### src/rtl/sa_pkg.sv
// Shared types and widths for the systolic-array sequencer slice.
package sa_pkg;

   typedef enum logic [2:0] {
      IDLE,
      LOAD,
      FLUSH,
      COMPUTE,
      DONE
   } sa_seq_state_t;

   localparam int SA_DIM    = 8;
   localparam int SA_DATA_W = 16;
   localparam int SA_IDX_W  = 5;
   localparam int SA_SEL_W  = 4;

endpackage

### src/rtl/sa_sequencer_if.sv
// Valid/ready operand stream from the host/DMA source into the sequencer.
interface sa_sequencer_if;
   import sa_pkg::*;

   logic                 s_valid;
   logic                 s_ready;
   logic [SA_DATA_W-1:0] s_data;

   modport master (output s_valid, output s_data, input s_ready);
   modport slave  (input s_valid, input s_data, output s_ready);

endinterface

### src/rtl/sa_load_addr_gen.sv
// Operand write address: idx counts first, wraps at DEPTH-1 and bumps reg_select.
module sa_load_addr_gen
   import sa_pkg::*;
#(
   parameter int DEPTH    = 32,
   parameter int NUM_REGS = 16
) (
   input  logic                i_clk,
   input  logic                i_rst,
   input  logic                i_clear,
   input  logic                i_advance,
   output logic [SA_IDX_W-1:0] o_idx,
   output logic [SA_SEL_W-1:0] o_sel,
   output logic                o_last
);

   localparam int IDX_W = (DEPTH > 1) ? $clog2(DEPTH) : 1;
   localparam int SEL_W = (NUM_REGS > 1) ? $clog2(NUM_REGS) : 1;

   logic [IDX_W-1:0] r_idx;
   logic [SEL_W-1:0] r_sel;
   logic             w_idx_wrap;

   assign w_idx_wrap = (r_idx == IDX_W'(DEPTH - 1));

   always_ff @(posedge i_clk or posedge i_rst) begin
      if (i_rst) begin
         r_idx <= '0;
         r_sel <= '0;
      end else if (i_clear) begin
         r_idx <= '0;
         r_sel <= '0;
      end else if (i_advance) begin
         if (w_idx_wrap) begin
            r_idx <= '0;
            r_sel <= r_sel + 1'b1;
         end else begin
            r_idx <= r_idx + 1'b1;
         end
      end
   end

   assign o_idx  = SA_IDX_W'(r_idx);
   assign o_sel  = SA_SEL_W'(r_sel);
   assign o_last = w_idx_wrap && (r_sel == SEL_W'(NUM_REGS - 1));

endmodule

### src/rtl/sa_sequencer.sv
// Load/flush/compute/done sequencer for one 8x8 systolic-array matmul.
// Optional SA_SEQ_PERF_EN adds LOAD-cycle and stall-cycle performance counters.
module sa_sequencer
   import sa_pkg::*;
#(
   parameter int DEPTH          = 32,
   parameter int NUM_REGS       = 16,
   parameter int COMPUTE_CYCLES = DEPTH + 2 * SA_DIM
) (
   input  logic                 CLK,
   input  logic                 RST,
   input  logic                 start,
   input  logic                 abort,
   sa_sequencer_if.slave        s_if,
   output logic                 sa_en,
   output logic                 rf_en,
   output logic                 sa_write,
   output logic [SA_IDX_W-1:0]  sa_idx,
   output logic [SA_DATA_W-1:0] sa_din,
   output logic [SA_SEL_W-1:0]  sa_reg_select,
   output logic                 busy,
   output logic                 done
`ifdef SA_SEQ_PERF_EN
   ,
   output logic [31:0]          perf_load_cycles,
   output logic [31:0]          perf_stall_cycles
`endif
);

   localparam int CNT_W = $clog2(COMPUTE_CYCLES + 1);

   sa_seq_state_t        r_state;
   logic                 r_en, r_rf_en, r_write, r_ready, r_busy, r_done;
   logic [SA_IDX_W-1:0]  r_idx;
   logic [SA_DATA_W-1:0] r_din;
   logic [SA_SEL_W-1:0]  r_sel;
   logic [CNT_W-1:0]     r_cnt;

   logic                 w_hs, w_last, w_clear;
   logic [SA_IDX_W-1:0]  w_idx;
   logic [SA_SEL_W-1:0]  w_sel;

   // r_ready is high exactly while in LOAD, so it doubles as the state qualifier.
   assign w_hs    = r_ready && s_if.s_valid;
   assign w_clear = (r_state == IDLE);

   sa_load_addr_gen #(
      .DEPTH    (DEPTH),
      .NUM_REGS (NUM_REGS)
   ) u_addr (
      .i_clk     (CLK),
      .i_rst     (RST),
      .i_clear   (w_clear),
      .i_advance (w_hs),
      .o_idx     (w_idx),
      .o_sel     (w_sel),
      .o_last    (w_last)
   );

   always_ff @(posedge CLK or posedge RST) begin
      if (RST) begin
         r_state <= IDLE;
         r_en    <= 1'b0;
         r_rf_en <= 1'b0;
         r_write <= 1'b0;
         r_ready <= 1'b0;
         r_busy  <= 1'b0;
         r_done  <= 1'b0;
         r_idx   <= '0;
         r_din   <= '0;
         r_sel   <= '0;
         r_cnt   <= '0;
      end else if (abort) begin
         r_state <= IDLE;
         r_en    <= 1'b0;
         r_rf_en <= 1'b0;
         r_write <= 1'b0;
         r_ready <= 1'b0;
         r_busy  <= 1'b0;
         r_done  <= 1'b0;
      end else begin
         case (r_state)
            IDLE: begin
               if (start) begin
                  r_state <= LOAD;
                  r_en    <= 1'b1;
                  r_rf_en <= 1'b1;
                  r_write <= 1'b1;
                  r_ready <= 1'b1;
                  r_busy  <= 1'b1;
               end
            end
            LOAD: begin
               if (w_hs) begin
                  r_din <= s_if.s_data;
                  r_idx <= w_idx;
                  r_sel <= w_sel;
                  if (w_last) begin
                     r_state <= FLUSH;
                     r_ready <= 1'b0;
                  end
               end
            end
            FLUSH: begin
               r_state <= COMPUTE;
               r_write <= 1'b0;
               r_cnt   <= '0;
            end
            COMPUTE: begin
               if (r_cnt == CNT_W'(COMPUTE_CYCLES - 1)) begin
                  r_state <= DONE;
                  r_en    <= 1'b0;
                  r_rf_en <= 1'b0;
                  r_busy  <= 1'b0;
                  r_done  <= 1'b1;
               end else begin
                  r_cnt <= r_cnt + 1'b1;
               end
            end
            DONE: begin
               r_state <= IDLE;
               r_done  <= 1'b0;
            end
            default: r_state <= IDLE;
         endcase
      end
   end

`ifdef SA_SEQ_PERF_EN
   logic [31:0] r_perf_load, r_perf_stall;

   always_ff @(posedge CLK or posedge RST) begin
      if (RST) begin
         r_perf_load  <= '0;
         r_perf_stall <= '0;
      end else if (r_state == IDLE && start && !abort) begin
         r_perf_load  <= '0;
         r_perf_stall <= '0;
      end else if (r_state == LOAD) begin
         if (r_perf_load != '1) r_perf_load <= r_perf_load + 1'b1;
         if (!s_if.s_valid && r_perf_stall != '1) r_perf_stall <= r_perf_stall + 1'b1;
      end
   end

   assign perf_load_cycles  = r_perf_load;
   assign perf_stall_cycles = r_perf_stall;
`endif

   assign s_if.s_ready  = r_ready;
   assign sa_en         = r_en;
   assign rf_en         = r_rf_en;
   assign sa_write      = r_write;
   assign sa_idx        = r_idx;
   assign sa_din        = r_din;
   assign sa_reg_select = r_sel;
   assign busy          = r_busy;
   assign done          = r_done;

endmodule

### src/flat_wrapper.sv
// flat-port wrapper written by rule: the top's interface ports become plain ports
module sa_sequencer_flat import sa_pkg::*;
#(
   parameter int DEPTH          = 32,
   parameter int NUM_REGS       = 16,
   parameter int COMPUTE_CYCLES = DEPTH + 2 * SA_DIM
)
  (CLK, RST, start, abort, sa_en, rf_en, sa_write, sa_idx, sa_din, sa_reg_select, busy, done, s_if_s_valid, s_if_s_data, s_if_s_ready);
  sa_sequencer_if s_if_i ();
  input  logic CLK;
  input  logic RST;
  input  logic start;
  input  logic abort;
  output logic sa_en;
  output logic rf_en;
  output logic sa_write;
  output logic [SA_IDX_W-1:0] sa_idx;
  output logic [SA_DATA_W-1:0] sa_din;
  output logic [SA_SEL_W-1:0] sa_reg_select;
  output logic busy;
  output logic done;
  input wire logic [$bits(s_if_i.s_valid)-1:0] s_if_s_valid;
  input wire logic [$bits(s_if_i.s_data)-1:0] s_if_s_data;
  output wire logic [$bits(s_if_i.s_ready)-1:0] s_if_s_ready;
  assign s_if_i.s_valid = s_if_s_valid;
  assign s_if_i.s_data = s_if_s_data;
  assign s_if_s_ready = s_if_i.s_ready;
  sa_sequencer #(.DEPTH(DEPTH), .NUM_REGS(NUM_REGS), .COMPUTE_CYCLES(COMPUTE_CYCLES)) u_core (.CLK(CLK), .RST(RST), .start(start), .abort(abort), .s_if(s_if_i), .sa_en(sa_en), .rf_en(rf_en), .sa_write(sa_write), .sa_idx(sa_idx), .sa_din(sa_din), .sa_reg_select(sa_reg_select), .busy(busy), .done(done));
endmodule
### config.mk
export PLATFORM = ihp-sg13g2
export DESIGN_NAME = sa_sequencer_flat
export DESIGN_NICKNAME = d
export VERILOG_FILES = /design/src/rtl/sa_pkg.sv /design/src/rtl/sa_sequencer_if.sv /design/src/rtl/sa_load_addr_gen.sv /design/src/rtl/sa_sequencer.sv /design/src/flat_wrapper.sv
export SDC_FILE = /design/constraint.sdc
export NUM_CORES = 1
export LEC_CHECK = 0
export ABC_AREA = 1
export BUFFER_PORTS_ARGS = -buffer_cell sg13g2_buf_2
export CAP_MARGIN = 20
export CELL_PAD_IN_SITES_DETAIL_PLACEMENT = 0
export CELL_PAD_IN_SITES_GLOBAL_PLACEMENT = 1
export CORE_MARGIN = 20
export CORE_UTILIZATION = 39
export DETAILED_ROUTE_END_ITERATION = 16
export GPL_TIMING_DRIVEN = 0
export PLACE_DENSITY_LB_ADDON = 0.1
export REMOVE_ABC_BUFFERS = 1
export SLEW_MARGIN = 20
export SYNTH_ARGS = -nofsm -noshare
export SYNTH_HDL_FRONTEND = slang
export SYNTH_SLANG_ARGS = --single-unit
### constraint.sdc
create_clock -name CLK -period 1.25 [get_ports CLK]
set_clock_uncertainty 0.15 [all_clocks]
set_input_delay 0.0625 -clock CLK [delete_from_list [all_inputs] [get_ports CLK]]
set_output_delay 0.0625 -clock CLK [all_outputs]
set_load 0.05 [all_outputs]
-- Yosys cells after proc, flatten, opt, wreduce, memory -nomap -nowiden
Cells that the tools add are included.
- logic and storage cells: 72
- flip-flop bits (word level): 47
- output and inout port bits: 31
- add/sub/neg operators: 3
- reduce and logical (&&, ||, !) cells: 18
- equality and inequality tests: 12
- muxes and demuxes: 27
- bitwise operators: 1
- operator list (cell ; number):
    two-way mux 3 bit ; 5
    two-way mux 5 bit ; 3
    two-way mux 4 bit ; 3
    one-hot mux 3 bit (4 select lines) ; 1
    one-hot mux 6 bit (2 select lines) ; 1
    nonzero test 3 bit ; 4
    two-way mux 1 bit ; 9
    != test 3 bit (second input constant) ; 3
    AND reduction 3 bit ; 3
    one-hot mux 1 bit (2 select lines) ; 4
    AND reduction 4 bit ; 2
    adder 6 x 1 -> 6 bit (second input constant) ; 1
    equality test 3 x 2 -> 1 bit (second input constant) ; 2
    equality test 6 bit (second input constant) ; 1
    two-way mux 6 bit ; 1
    AND reduction 2 bit ; 3
    nonzero test 2 bit ; 3
    adder 5 x 1 -> 5 bit (second input constant) ; 1
    equality test 5 bit (second input constant) ; 1
    adder 4 x 1 -> 4 bit (second input constant) ; 1
    equality test 4 bit (second input constant) ; 1
    equality test 3 x 1 -> 1 bit (second input constant) ; 1
    equality test 3 bit (second input constant) ; 1
    logical NOT 3 bit ; 1
    4 further kinds ; 5

-- Longest topological paths before layout
Gate-level depths: netlist of run 1.
- depth after elaboration: 6
- gate-level depth with buffers: 8
- mapped depth without buffers: 8

-- By module
Synthesis of run 1 repeated with hierarchy kept, for this count alone.
- cell total of the unflattened synthesis: 203
- area total of the unflattened synthesis: 3855.6 um^2
- modules (own cells, without submodules) (module ; area each (um^2) ; sequential area each (um^2) ; times used ; cells an instance):
    sa_sequencer ; 3022.8 ; 1861.6 ; 1 ; 149
    sa_load_addr_gen ; 832.8 ; 440.9 ; 1 ; 54

-- Least setup slack after synthesis of run 1
OpenSTA, ideal clock, no wires.
- kind: register to register
- start: register u_core.r_ready (netlist: u_core.s_if.s_ready)
- end: register u_core.u_addr.r_sel[0] (netlist: u_core.u_addr.o_sel[0])
- library setup time: 117 ps
- cell stages (with the launch flop): 7
- path buffers: 0
- data arrival time: 957 ps
- data required time: 983 ps
- setup slack: 26 ps
- cells stage by stage: dfrbpq_1 -> nand3_1 -> nor2_2 -> nand2_1 -> nand2_1 -> nand2_1 -> and2_1
- word-level cells in the longest chain between the ends: 3
- ends and longest elaborated chain (element ; line ; RTL):
    from (decl) ; sa_sequencer.sv:33 ; logic r_en, r_rf_en, r_write, r_ready, r_busy, r_done;
    from (signal assigned) ; sa_sequencer.sv:66 ; r_ready <= 1'b0;
    from (signal assigned) ; sa_sequencer.sv:78 ; r_ready <= 1'b0;
    from (signal assigned) ; sa_sequencer.sv:89 ; r_ready <= 1'b1;
    logical AND 1 bit ; sa_sequencer.sv:44 ; assign w_hs = r_ready && s_if.s_valid;
    nonzero test 2 bit (no source line) ; - ;
    AND reduction 2 bit (no source line) ; - ;
    to (signal assigned) ; sa_load_addr_gen.sv:36 ; r_sel <= r_sel + 1'b1;
    to (decl) ; sa_load_addr_gen.sv:21 ; logic [SEL_W-1:0] r_sel;
No other way between the ends.
A chain may end at the register's enable or synchronous reset.

-- Final worst setup path of run 1
- start: register u_core.r_state[0]
- end: register u_core.r_din[2] (netlist: u_core.sa_din[2])
- word-level cells in the longest chain between the ends: 2
- ends and longest elaborated chain (element ; line ; RTL):
    from (decl) ; sa_sequencer.sv:32 ; sa_seq_state_t r_state;
    from (signal assigned) ; sa_sequencer.sv:62 ; r_state <= IDLE;
    from (signal assigned) ; sa_sequencer.sv:74 ; r_state <= IDLE;
    from (signal assigned) ; sa_sequencer.sv:85 ; r_state <= LOAD;
    equality test 3 x 1 -> 1 bit ; sa_sequencer.sv:82 ; case (r_state)
    AND reduction 3 bit (no source line) ; - ;
    to (signal assigned) ; sa_sequencer.sv:95 ; r_din <= s_if.s_data;
    to (decl) ; sa_sequencer.sv:35 ; logic [SA_DATA_W-1:0] r_din;
No other way between the ends.

==> impl_metrics.json, run 1 <==
{
  "status": "finished, final reports clean",
  "layout-drive-gt1-share": 0.290,
  "p_leak_nw": 299,
  "hold_path_depth": 4,
  "setup_viol": 0,
  "power.density_nw_per_um2": 993,
  "post-route-period-util": 0.955,
  "seq_area_um2": 2300,
  "drc": 0,
  "num_tap_cells": 0,
  "cts_buffers": 9,
  "power.total_mw": 4.96,
  "timing.slew.headroom": 0.902,
  "ys_seq_elements": 47,
  "grt_start_max_net_pins": 9,
  "synth_cell_types": 25,
  "synth_area_um2": 3780,
  "root_buffer": "buf_4",
  "crit_type": "reg2reg",
  "slew_violations": 0,
  "fmax_mhz": 838,
  "num_antenna_cells": 0,
  "grt_pass1_wl_mm": 10.9,
  "crit_path_start_kind": "register",
  "reg2regPathDepth": 8,
  "clkLatencyLatePin_ns": 0.23,
  "cts.clk_slew.worst_paths_ns": 0.05,
  "grt-ovfl-total": 0,
  "core_area_um2": 9250,
  "cp_slowest_cell": "dfrbpq_2",
  "hp-start": "abort",
  "die_w_um": 138,
  "power_switching_mw": 1.52,
  "fillCellCount": 514,
  "antenna_found_initial": 0,
  "pwr-share-seq": 0.560,
  "internal_power_mw": 3.43,
  "worst_ep_arrival_time_ns": 1.15,
  "ir_worst_vdd_uv": 7370,
  "dp_hpwl_mm": 5.25,
  "path_cells": "inv_2 > nor3_2 > nand2_2 > inv_2 > nand2_2 > buf_8 > buf_4 > mux2_1",
  "cts_buffer_depth": 2,
  "routed_wl_mm": 7.10,
  "period_needed_ns": 1.19,
  "comb_power_share": 0.320,
  "grt_pass1_vias": 1731,
  "cp.depth": 8,
  "hold_class": "in2reg",
  "required_ns": 1.21,
  "min_to": "u_core.s_if.s_ready$_DFFE_PP0P_",
  "io_buffer_count": 51,
  "ioPinCount": 52,
  "r2r_end": "u_core.sa_din[2]$_DFFE_PP0P_",
  "start_util": 0.408,
  "crit_family": "buffers and inverters",
  "track_usage": 0.0508,
  "p_sw_frac": 0.307,
  "gp_congestion": 0.515,
  "nets": 329,
  "row_count": 25,
  "drv_fanout": 0,
  "first_iter_violations": 75,
  "ant_nets": 0,
  "yosysSeqAreaShare": 0.610,
  "worstSetupEndpointType": "register",
  "drt_pass1_iterations": 4,
  "dr_total_vias": 1646,
  "regToRegSetupSlack_ns": 0.06,
  "cts_sinks": 47,
  "path_buf_inv": 4,
  "avgViaCountPerCell": 5.36,
  "wire_per_inst_um": 23.1,
  "die_area_um2": 19200,
  "avgSynthCellArea_um2": 18.7,
  "tightestPinTransition_ns": 0.246,
  "hold_viol": 0,
  "synth_cells": 202,
  "cap_violations": 0,
  "synth-main-ff-cell": "dfrbpq_1",
  "die_h_um": 138,
  "critPathMaxStageDelay_ns": 0.22,
  "hold-worst-slack_ns": 0.0303,
  "synthToLayoutAreaGrowth_pct": 32.2,
  "ys_warn_count": 1,
  "regToRegStartpoint": "u_core.r_state[0]$_DFFE_PP0P_",
  "h-tree-depth": 3,
  "clkPwrFrac": 0.120,
  "rsz0062_at_grt": "yes",
  "multi_input_area_um2": 1320,
  "crit_fanout": 6,
  "cts_tree": "built"
}
worst max path at each step:
stage / from / end / slack, ns
after floorplan: u_core.s_if.s_ready$_DFFE_PP0P_ / u_core.sa_din[0]$_DFFE_PP0P_ / -0.02
after global placement: RST / u_core.sa_write$_DFFE_PP0P_ / -0.41
after detailed placement: u_core.r_state[0]$_DFFE_PP0P_ / u_core.sa_din[0]$_DFFE_PP0P_ / -0.25
after CTS: u_core.r_cnt[0]$_DFFE_PP0P_ / u_core.sa_en$_DFFE_PP0P_ / 0.006
after global routing: s_if_s_valid / u_core.s_if.s_ready$_DFFE_PP0P_ / -0.02
final: u_core.r_state[0]$_DFFE_PP0P_ / u_core.sa_din[2]$_DFFE_PP0P_ / 0.06
logic make-up after synthesis:
kind of cell    share of synthesized area
buf+inv                            0.0471
simple gates                        0.196
xor+xnor                          0.00384
mux                                0.0913
compound gates                     0.0519
flops                               0.610
placed cells by master, fill, tap and decap left out:
cell type      instances
a22oi_1                1
and2_1                 1
dfrbpq_2               1
inv_4                  1
nand2_1               33
mux2_1                19
xor2_1                 1
o21ai_1               12
nor3_1                 7
nor3_2                 2
nor2b_2                1
dlygate4sd3_1         20
nor2_2                 2
nand2_2               10
a21oi_1                6
nor2b_1                2
buf_4                 11
nor2_1                10
buf_2                 52
inv_2                  3
nand2b_1               2
dfrbpq_1              46
a21oi_2                1
nand3b_1               2
buf_1                 21
buf_8                  5
nand4_1                2
nand3_1               13
inv_1                 19
a21o_1                 1
state kept, by name (all words and copies together) (netlist names):
name / count
u_core.u_addr.o_idx: 5
u_core.r_cnt: 6
u_core.sa_reg_select: 4
u_core.sa_idx: 5
u_core.sa_din: 16
u_core.sa_en: 1
u_core.sa_write: 1
u_core.r_state: 3
u_core.u_addr.o_sel: 4
u_core.done: 1
u_core.s_if.s_ready: 1
final cells by class:
cell class / count / area share
Sequential cell: 47 / 0.462
Multi-Input combinational cell: 128 / 0.265
Clock buffer: 9 / 0.0262
Clock inverter: 1 / 0.00109
Timing Repair Buffer: 100 / 0.220
Inverter: 22 / 0.0262
Yosys cell counts, types with 2 or more instances:
cell	n	area share
nand3_1	13	0.031
nand4_1	2	0.0058
nor2b_1	2	0.0048
nand3b_1	2	0.0067
nand2_2	6	0.017
o21ai_1	12	0.029
nor3_1	8	0.019
nor2_2	2	0.0058
buf_4	2	0.0077
nand2b_1	2	0.0048
inv_1	21	0.030
a21oi_1	7	0.017
buf_1	2	0.0038
nor2_1	10	0.019
dfrbpq_1	47	0.61
nand2_1	37	0.071
mux2_1	19	0.091
worst register-to-register path: stages, from the launching register on:
cell	delay [ns]
dfrbpq_2	0.22
inv_2	0.04
nor3_2	0.11
nand2_2	0.07
inv_2	0.05
nand2_2	0.10
buf_8	0.11
buf_4	0.09
mux2_1	0.14
per-stage QoR:
stage	TNS [ns]	utilization	cells	setup slack [ns]	cell area, um^2
2_1_floorplan	-0.286	-	197	-0.0151	3720
3_3_place_gp	-24.59	0.452	248	-0.405	4190
3_5_place_dp	-3.08	0.463	261	-0.252	4280
4_1_cts	0	0.522	295	0.00635	4830
5_1_grt	-0.0650	0.539	307	-0.0243	4990
6_report	0	0.539	307	0.0568	4990
power by group through the flow:
| stage | Clock, mW | Combinational, mW | Sequential [mW] |
|---|---|---|---|
| 2_1_floorplan | 0 | 0.463 | 3.36 |
| 3_3_place_gp | 0 | 1.47 | 2.79 |
| 3_5_place_dp | 0 | 1.48 | 2.80 |
| 4_1_cts | 0.612 | 1.55 | 2.77 |
| 5_1_grt | 0.668 | 1.69 | 2.80 |
| 6_report | 0.593 | 1.59 | 2.78 |
routing by layer:
layer   part of all wire  GRT usage  vias to the layer above  routed length, um
Metal5                 0          0                        -                  0
Metal3              0.46     0.0822                        4               3290
Metal4            0.0020          0                        0                 14
Metal1                 -          -                      915                  -
Metal2              0.53      0.126                      727               3800
repair_timing:
| item | CTS | global route |
|---|---|---|
| endpoints found under the setup margin | 22 | 31 |
| resized for setup | 11 | 12 |
| pin swaps | 0 | 7 |
| setup buffers | 4 | 12 |
| endpoints found under the hold margin | 25 | 0 |
| hold buffers | 20 | 0 |
(Power assumes the default switching activity.)
==> inputs of run 2 (changes only) <==
SETUP_SLACK_MARGIN = 0.4   (was default)
==> impl_metrics.json, run 2 (same netlist as run 1, synthesis figures left out) <==
{
  "status": "finished with violations",
  "failed_checks": "hold timing",
  "tightestPinTransition_ns": 0.244,
  "setup_tns_ns": 0,
  "regToRegStartpoint": "u_core.r_state[0]$_DFFE_PP0P_",
  "dp_slack_ns": -0.252,
  "power.total_mw": 5.26,
  "gp_congestion": 0.515,
  "wl_metal4_um": 87,
  "required_ns": 1.21,
  "start_util": 0.408,
  "largest_reg_flops": 16,
  "crit_path_start_kind": "register",
  "crit_family": "buffers and inverters",
  "post-route-period-util": 0.948,
  "die_area_um2": 19200,
  "cts_buffer_depth": 2,
  "cts_sinks": 47,
  "grt_pass1_vias": 1855,
  "critPathMaxStageDelay_ns": 0.21,
  "ir_worst_vdd_uv": 6040,
  "slew_violations": 0,
  "rsz0062_at_grt": "yes",
  "fmax_mhz": 843,
  "fin_ws_ns": 0.0644,
  "die_h_um": 138,
  "p_leak_nw": 274,
  "hp-start": "abort",
  "avgViaCountPerCell": 5.32,
  "hold_class": "in2reg",
  "synthToLayoutAreaGrowth_pct": 44.2,
  "core_area_um2": 9250,
  "path_cells": "inv_2 > nor3_2 > buf_1 > buf_1 > buf_1 > buf_1 > buf_1 > nor3_2 > nor2_2 > nand2_2 > nand2_2 > nand2_1",
  "layout_common_cells": "buf_2, buf_1, dfrbpq_1, nand2_1, mux2_1",
  "cp_slowest_cell": "dfrbpq_2",
  "path_common_cell": "buf_1",
  "grt_pass1_wl_mm": 11.7,
  "nets": 357,
  "timing.slew.headroom": 0.903,
  "layout_commonest_cell": "buf_2",
  "crit_type": "reg2reg",
  "cts_tree": "built",
  "drc": 0,
  "power.density_nw_per_um2": 967,
  "num_tap_cells": 0,
  "hold_path_depth": 4,
  "worstSetupEndpointType": "register",
  "io_buffer_count": 51,
  "hold_viol": 2,
  "routed_wl_mm": 7.68,
  "h-tree-depth": 3,
  "die_w_um": 138,
  "drv_fanout": 0,
  "grt-ovfl-total": 0,
  "dr_total_vias": 1783,
  "fillCellCount": 507,
  "layout-drive-gt1-share": 0.367,
  "grt_start_max_net_pins": 9,
  "cts.clk_slew.worst_paths_ns": 0.05,
  "crit_fanout": 3,
  "drt_pass1_iterations": 4,
  "wl_metal2_mm": 4.13,
  "cts_buffers": 9,
  "period_needed_ns": 1.19,
  "route.metal3.wl_mm": 3.46,
  "path_buf_inv": 6,
  "regToRegSetupSlack_ns": 0.06,
  "min_to": "u_core.r_state[0]$_DFFE_PP0P_",
  "ioPinCount": 52,
  "reg2regPathDepth": 12,
  "num_antenna_cells": 0,
  "worst_ep_arrival_time_ns": 1.15,
  "track_usage": 0.0542,
  "cap_violations": 0,
  "antenna_found_initial": 0,
  "first_iter_violations": 98,
  "ctsHoldBuffers": 17,
  "clkLatencyLatePin_ns": 0.23,
  "wire_per_inst_um": 22.9,
  "root_buffer": "buf_4",
  "row_count": 25,
  "dp_hpwl_mm": 5.25,
  "r2r_end": "u_core.s_if.s_ready$_DFFE_PP0P_",
  "hold-worst-slack_ns": -0.0140,
  "ant_nets": 0,
  "setup_viol": 0,
  "post-route-util": 0.588
}
run 2: changes by cell type in the layout (fill, tap and decap cells not counted), sizes merged:
cell	change
buf	+31
dlygate4sd3	-3
run 2: timing repair:
action,4_1_cts,5_1_grt
setup buffers,43,4
setup endpoints to repair,47,48
resized for setup,47,23
endpoints found under the hold margin,21,1
pin swaps,15,9
run 2: stage by stage:
stage / cell area (um^2) / cells
6_report: 5440 / 335
5_1_grt: 5440 / 335
4_1_cts: 5270 / 331
3_5_place_dp: 4280 / 261
3_3_place_gp: 4190 / 248
2_1_floorplan: 3720 / 197
run 2: worst max path at each step:
stage / endpoint / slack (ns) / startpoint / cells after the start
floorplan: u_core.sa_din[0]$_DFFE_PP0P_ / -0.02 / u_core.s_if.s_ready$_DFFE_PP0P_ / 4
CTS: u_core.sa_din[0]$_DFFE_PP0P_ / 0.08 / u_core.r_state[0]$_DFFE_PP0P_ / 8
global route: u_core.r_state[1]$_DFFE_PP0P_ / -0.02 / u_core.r_state[0]$_DFFE_PP0P_ / 11
global placement: u_core.sa_write$_DFFE_PP0P_ / -0.41 / RST / 2
finish: u_core.s_if.s_ready$_DFFE_PP0P_ / 0.06 / u_core.r_state[0]$_DFFE_PP0P_ / 12
detailed placement: u_core.sa_din[0]$_DFFE_PP0P_ / -0.25 / u_core.r_state[0]$_DFFE_PP0P_ / 8
run 2: report_power, final:
group	internal, mW	switching, mW
clock	0.268	0.327
sequential	2.62	0.152
combinational	0.729	1.16
run 2: tightest hold or removal path: stages:
cell     delay, ns
buf_2         0.10
nor3_1        0.06
nand3_1       0.05
nand2_1       0.05
run 2: layer usage:
layer / global-route usage / vias up / part of all wire
Metal1: - / 966 / -
Metal2: 0.138 / 796 / 0.54
Metal3: 0.0852 / 21 / 0.45
Metal4: 0 / 0 / 0.011
Metal5: 0 / - / 0
run 2: cell type report:
cell class,instances,area (um^2),share of cell area
Clock inverter,1,5.44,0.00100
Inverter,22,138,0.0253
Sequential cell,47,2320,0.426
Timing Repair Buffer,128,1450,0.267
Multi-Input combinational cell,128,1400,0.257
Clock buffer,9,131,0.0240
==> inputs of run 3 (changes only) <==
clock period = 1 ns   (was 1.25 ns; I/O delays follow)
==> impl_metrics.json, run 3 (same netlist as run 1, synthesis figures left out) <==
{
  "root_buffer": "buf_4",
  "die_area_um2": 19200,
  "period_needed_ns": 1.21,
  "comb_power_share": 0.418,
  "hp-start": "s_if_s_data[15]",
  "required_ns": 0.96,
  "dp_slack_ns": -0.502,
  "row_count": 25,
  "die_h_um": 138,
  "clkLatencyLatePin_ns": 0.22,
  "setup_viol": 43,
  "cts_buffers": 9,
  "routed_wl_mm": 7.98,
  "timing.slew.headroom": 0.935,
  "nets": 361,
  "num_tap_cells": 0,
  "status": "finished with violations",
  "fin_ws_ns": -0.207,
  "drc": 0,
  "regToRegStartpoint": "u_core.r_state[0]$_DFFE_PP0P_",
  "layout_common_cells": "buf_1, buf_8, dfrbpq_2, buf_2, nand2_1",
  "drt_pass1_iterations": 4,
  "crit_path_start_kind": "register",
  "ant_nets": 0,
  "crit_start": "u_core.r_state[0]$_DFFE_PP0P_",
  "ir_worst_vdd_uv": 10300,
  "largest_reg_flops": 16,
  "num_antenna_cells": 0,
  "drv_fanout": 0,
  "clkPwrFrac": 0.098,
  "rsz0062_at_grt": "yes",
  "crit_type": "reg2reg",
  "p_sw_frac": 0.295,
  "start_util": 0.408,
  "worstSetupEndpointType": "register",
  "worst_ep_arrival_time_ns": 1.17,
  "tightestPinTransition_ns": 0.163,
  "grt-ovfl-total": 0,
  "pwr-share-seq": 0.484,
  "fmax_mhz": 828,
  "layout-drive-gt1-share": 0.478,
  "h-tree-depth": 3,
  "power.total_mw": 7.51,
  "cts_buffer_depth": 2,
  "crit_fanout": 3,
  "cts_sinks": 47,
  "hold_viol": 21,
  "synthToLayoutAreaGrowth_pct": 55.3,
  "post-route-period-util": 1.21,
  "wire_per_inst_um": 23.5,
  "hold_class": "in2reg",
  "internal_power_mw": 5.29,
  "core_area_um2": 9250,
  "dr_total_vias": 1816,
  "dp_hpwl_mm": 5.25,
  "track_usage": 0.0557,
  "power_switching_mw": 2.21,
  "fillCellCount": 457,
  "grt_pass1_vias": 1848,
  "avgViaCountPerCell": 5.36,
  "failed_checks": "hold timing, setup timing",
  "antenna_found_initial": 0,
  "power.density_nw_per_um2": 1280,
  "cts_tree": "built",
  "layout_commonest_cell": "buf_1",
  "cap_violations": 0,
  "grt_start_max_net_pins": 9,
  "gp_congestion": 0.515,
  "die_w_um": 138,
  "ioPinCount": 52,
  "io_buffer_count": 51,
  "hold-worst-slack_ns": -0.133,
  "first_iter_violations": 118,
  "grt_pass1_wl_mm": 12.0,
  "p_leak_nw": 269,
  "cts.clk_slew.worst_paths_ns": 0.05,
  "slew_violations": 0
}
## run 3: cell types whose count changed in the layout (fill, tap and decap cells not counted), sizes merged
cell	delta
buf	+21
dlygate4sd3	-17
## run 3: timing repair
| item | CTS | global route |
|---|---|---|
| setup buffers | 59 | 9 |
| gates resized for setup | 146 | 26 |
| endpoints found under the setup margin | 117 | 85 |
| endpoints found under the hold margin | 21 | 21 |
| pin swaps | 18 | 8 |
| gates cloned | 0 | 0 |
## run 3: final cells by class
cell class	count	area, um^2	share of cell area
clock inverter	1	5.44	0.000929
inverter	22	138	0.0235
sequential	47	2370	0.404
multi-input combinational	128	1410	0.240
timing repair buffer	132	1810	0.309
clock buffer	9	131	0.0223
## run 3: power by group through the flow
stage	registers (mW)	clock network (mW)	logic, mW
after floorplan	4.20	0	0.579
after global placement	3.49	0	1.84
after detailed placement	3.50	0	1.85
after CTS	3.61	0.765	2.88
after global routing	3.66	0.827	3.30
final	3.64	0.736	3.13
## run 3: path summary, 6_finish.rpt
check	slack (ns)	depth (start not counted)	endpoint
max	-0.21	12	u_core.s_if.s_ready$_DFFE_PP0P_
min	-0.13	2	u_core.sa_din[15]$_DFFE_PP0P_
max reg2reg	-0.21	12	u_core.s_if.s_ready$_DFFE_PP0P_
min reg2reg	0.14	2	u_core.r_cnt[5]$_DFFE_PP0P_
max in group asynchronous	0.43	4	u_core.r_cnt[2]$_DFFE_PP0P_
min in group asynchronous	0.04	3	u_core.r_state[2]$_DFFE_PP0P_
## run 3: critical path, stage by stage (launching register included)
cell and delay, ns:
dfrbpq_2 0.21, inv_2 0.04, nor3_2 0.12, buf_1 0.10, buf_1 0.07, buf_1 0.06
buf_1 0.06, buf_1 0.07, nor3_2 0.04, nor2_2 0.06, nand2_2 0.05, nand2_2 0.03
nand2_1 0.04
## run 3: routing by layer
layer / wire length (um) / part of all wire / vias to the layer above / global-route usage
Metal5: 0 / 0 / - / 0
Metal4: 107 / 0.013 / 0 / 0
Metal3: 3400 / 0.43 / 34 / 0.0842
Metal2: 4470 / 0.56 / 805 / 0.146
Metal1: - / - / 977 / -
## run 3: metrics by stage
step	std cells	area [um^2]	TNS, ns	util
6_report	339	5860	-6.66	0.634
5_1_grt	339	5860	-9.00	0.634
4_1_cts	330	5650	-4.89	0.610
3_5_place_dp	261	4280	-11.78	0.463
3_3_place_gp	248	4190	-45.02	0.452
2_1_floorplan	197	3720	-19.11	-
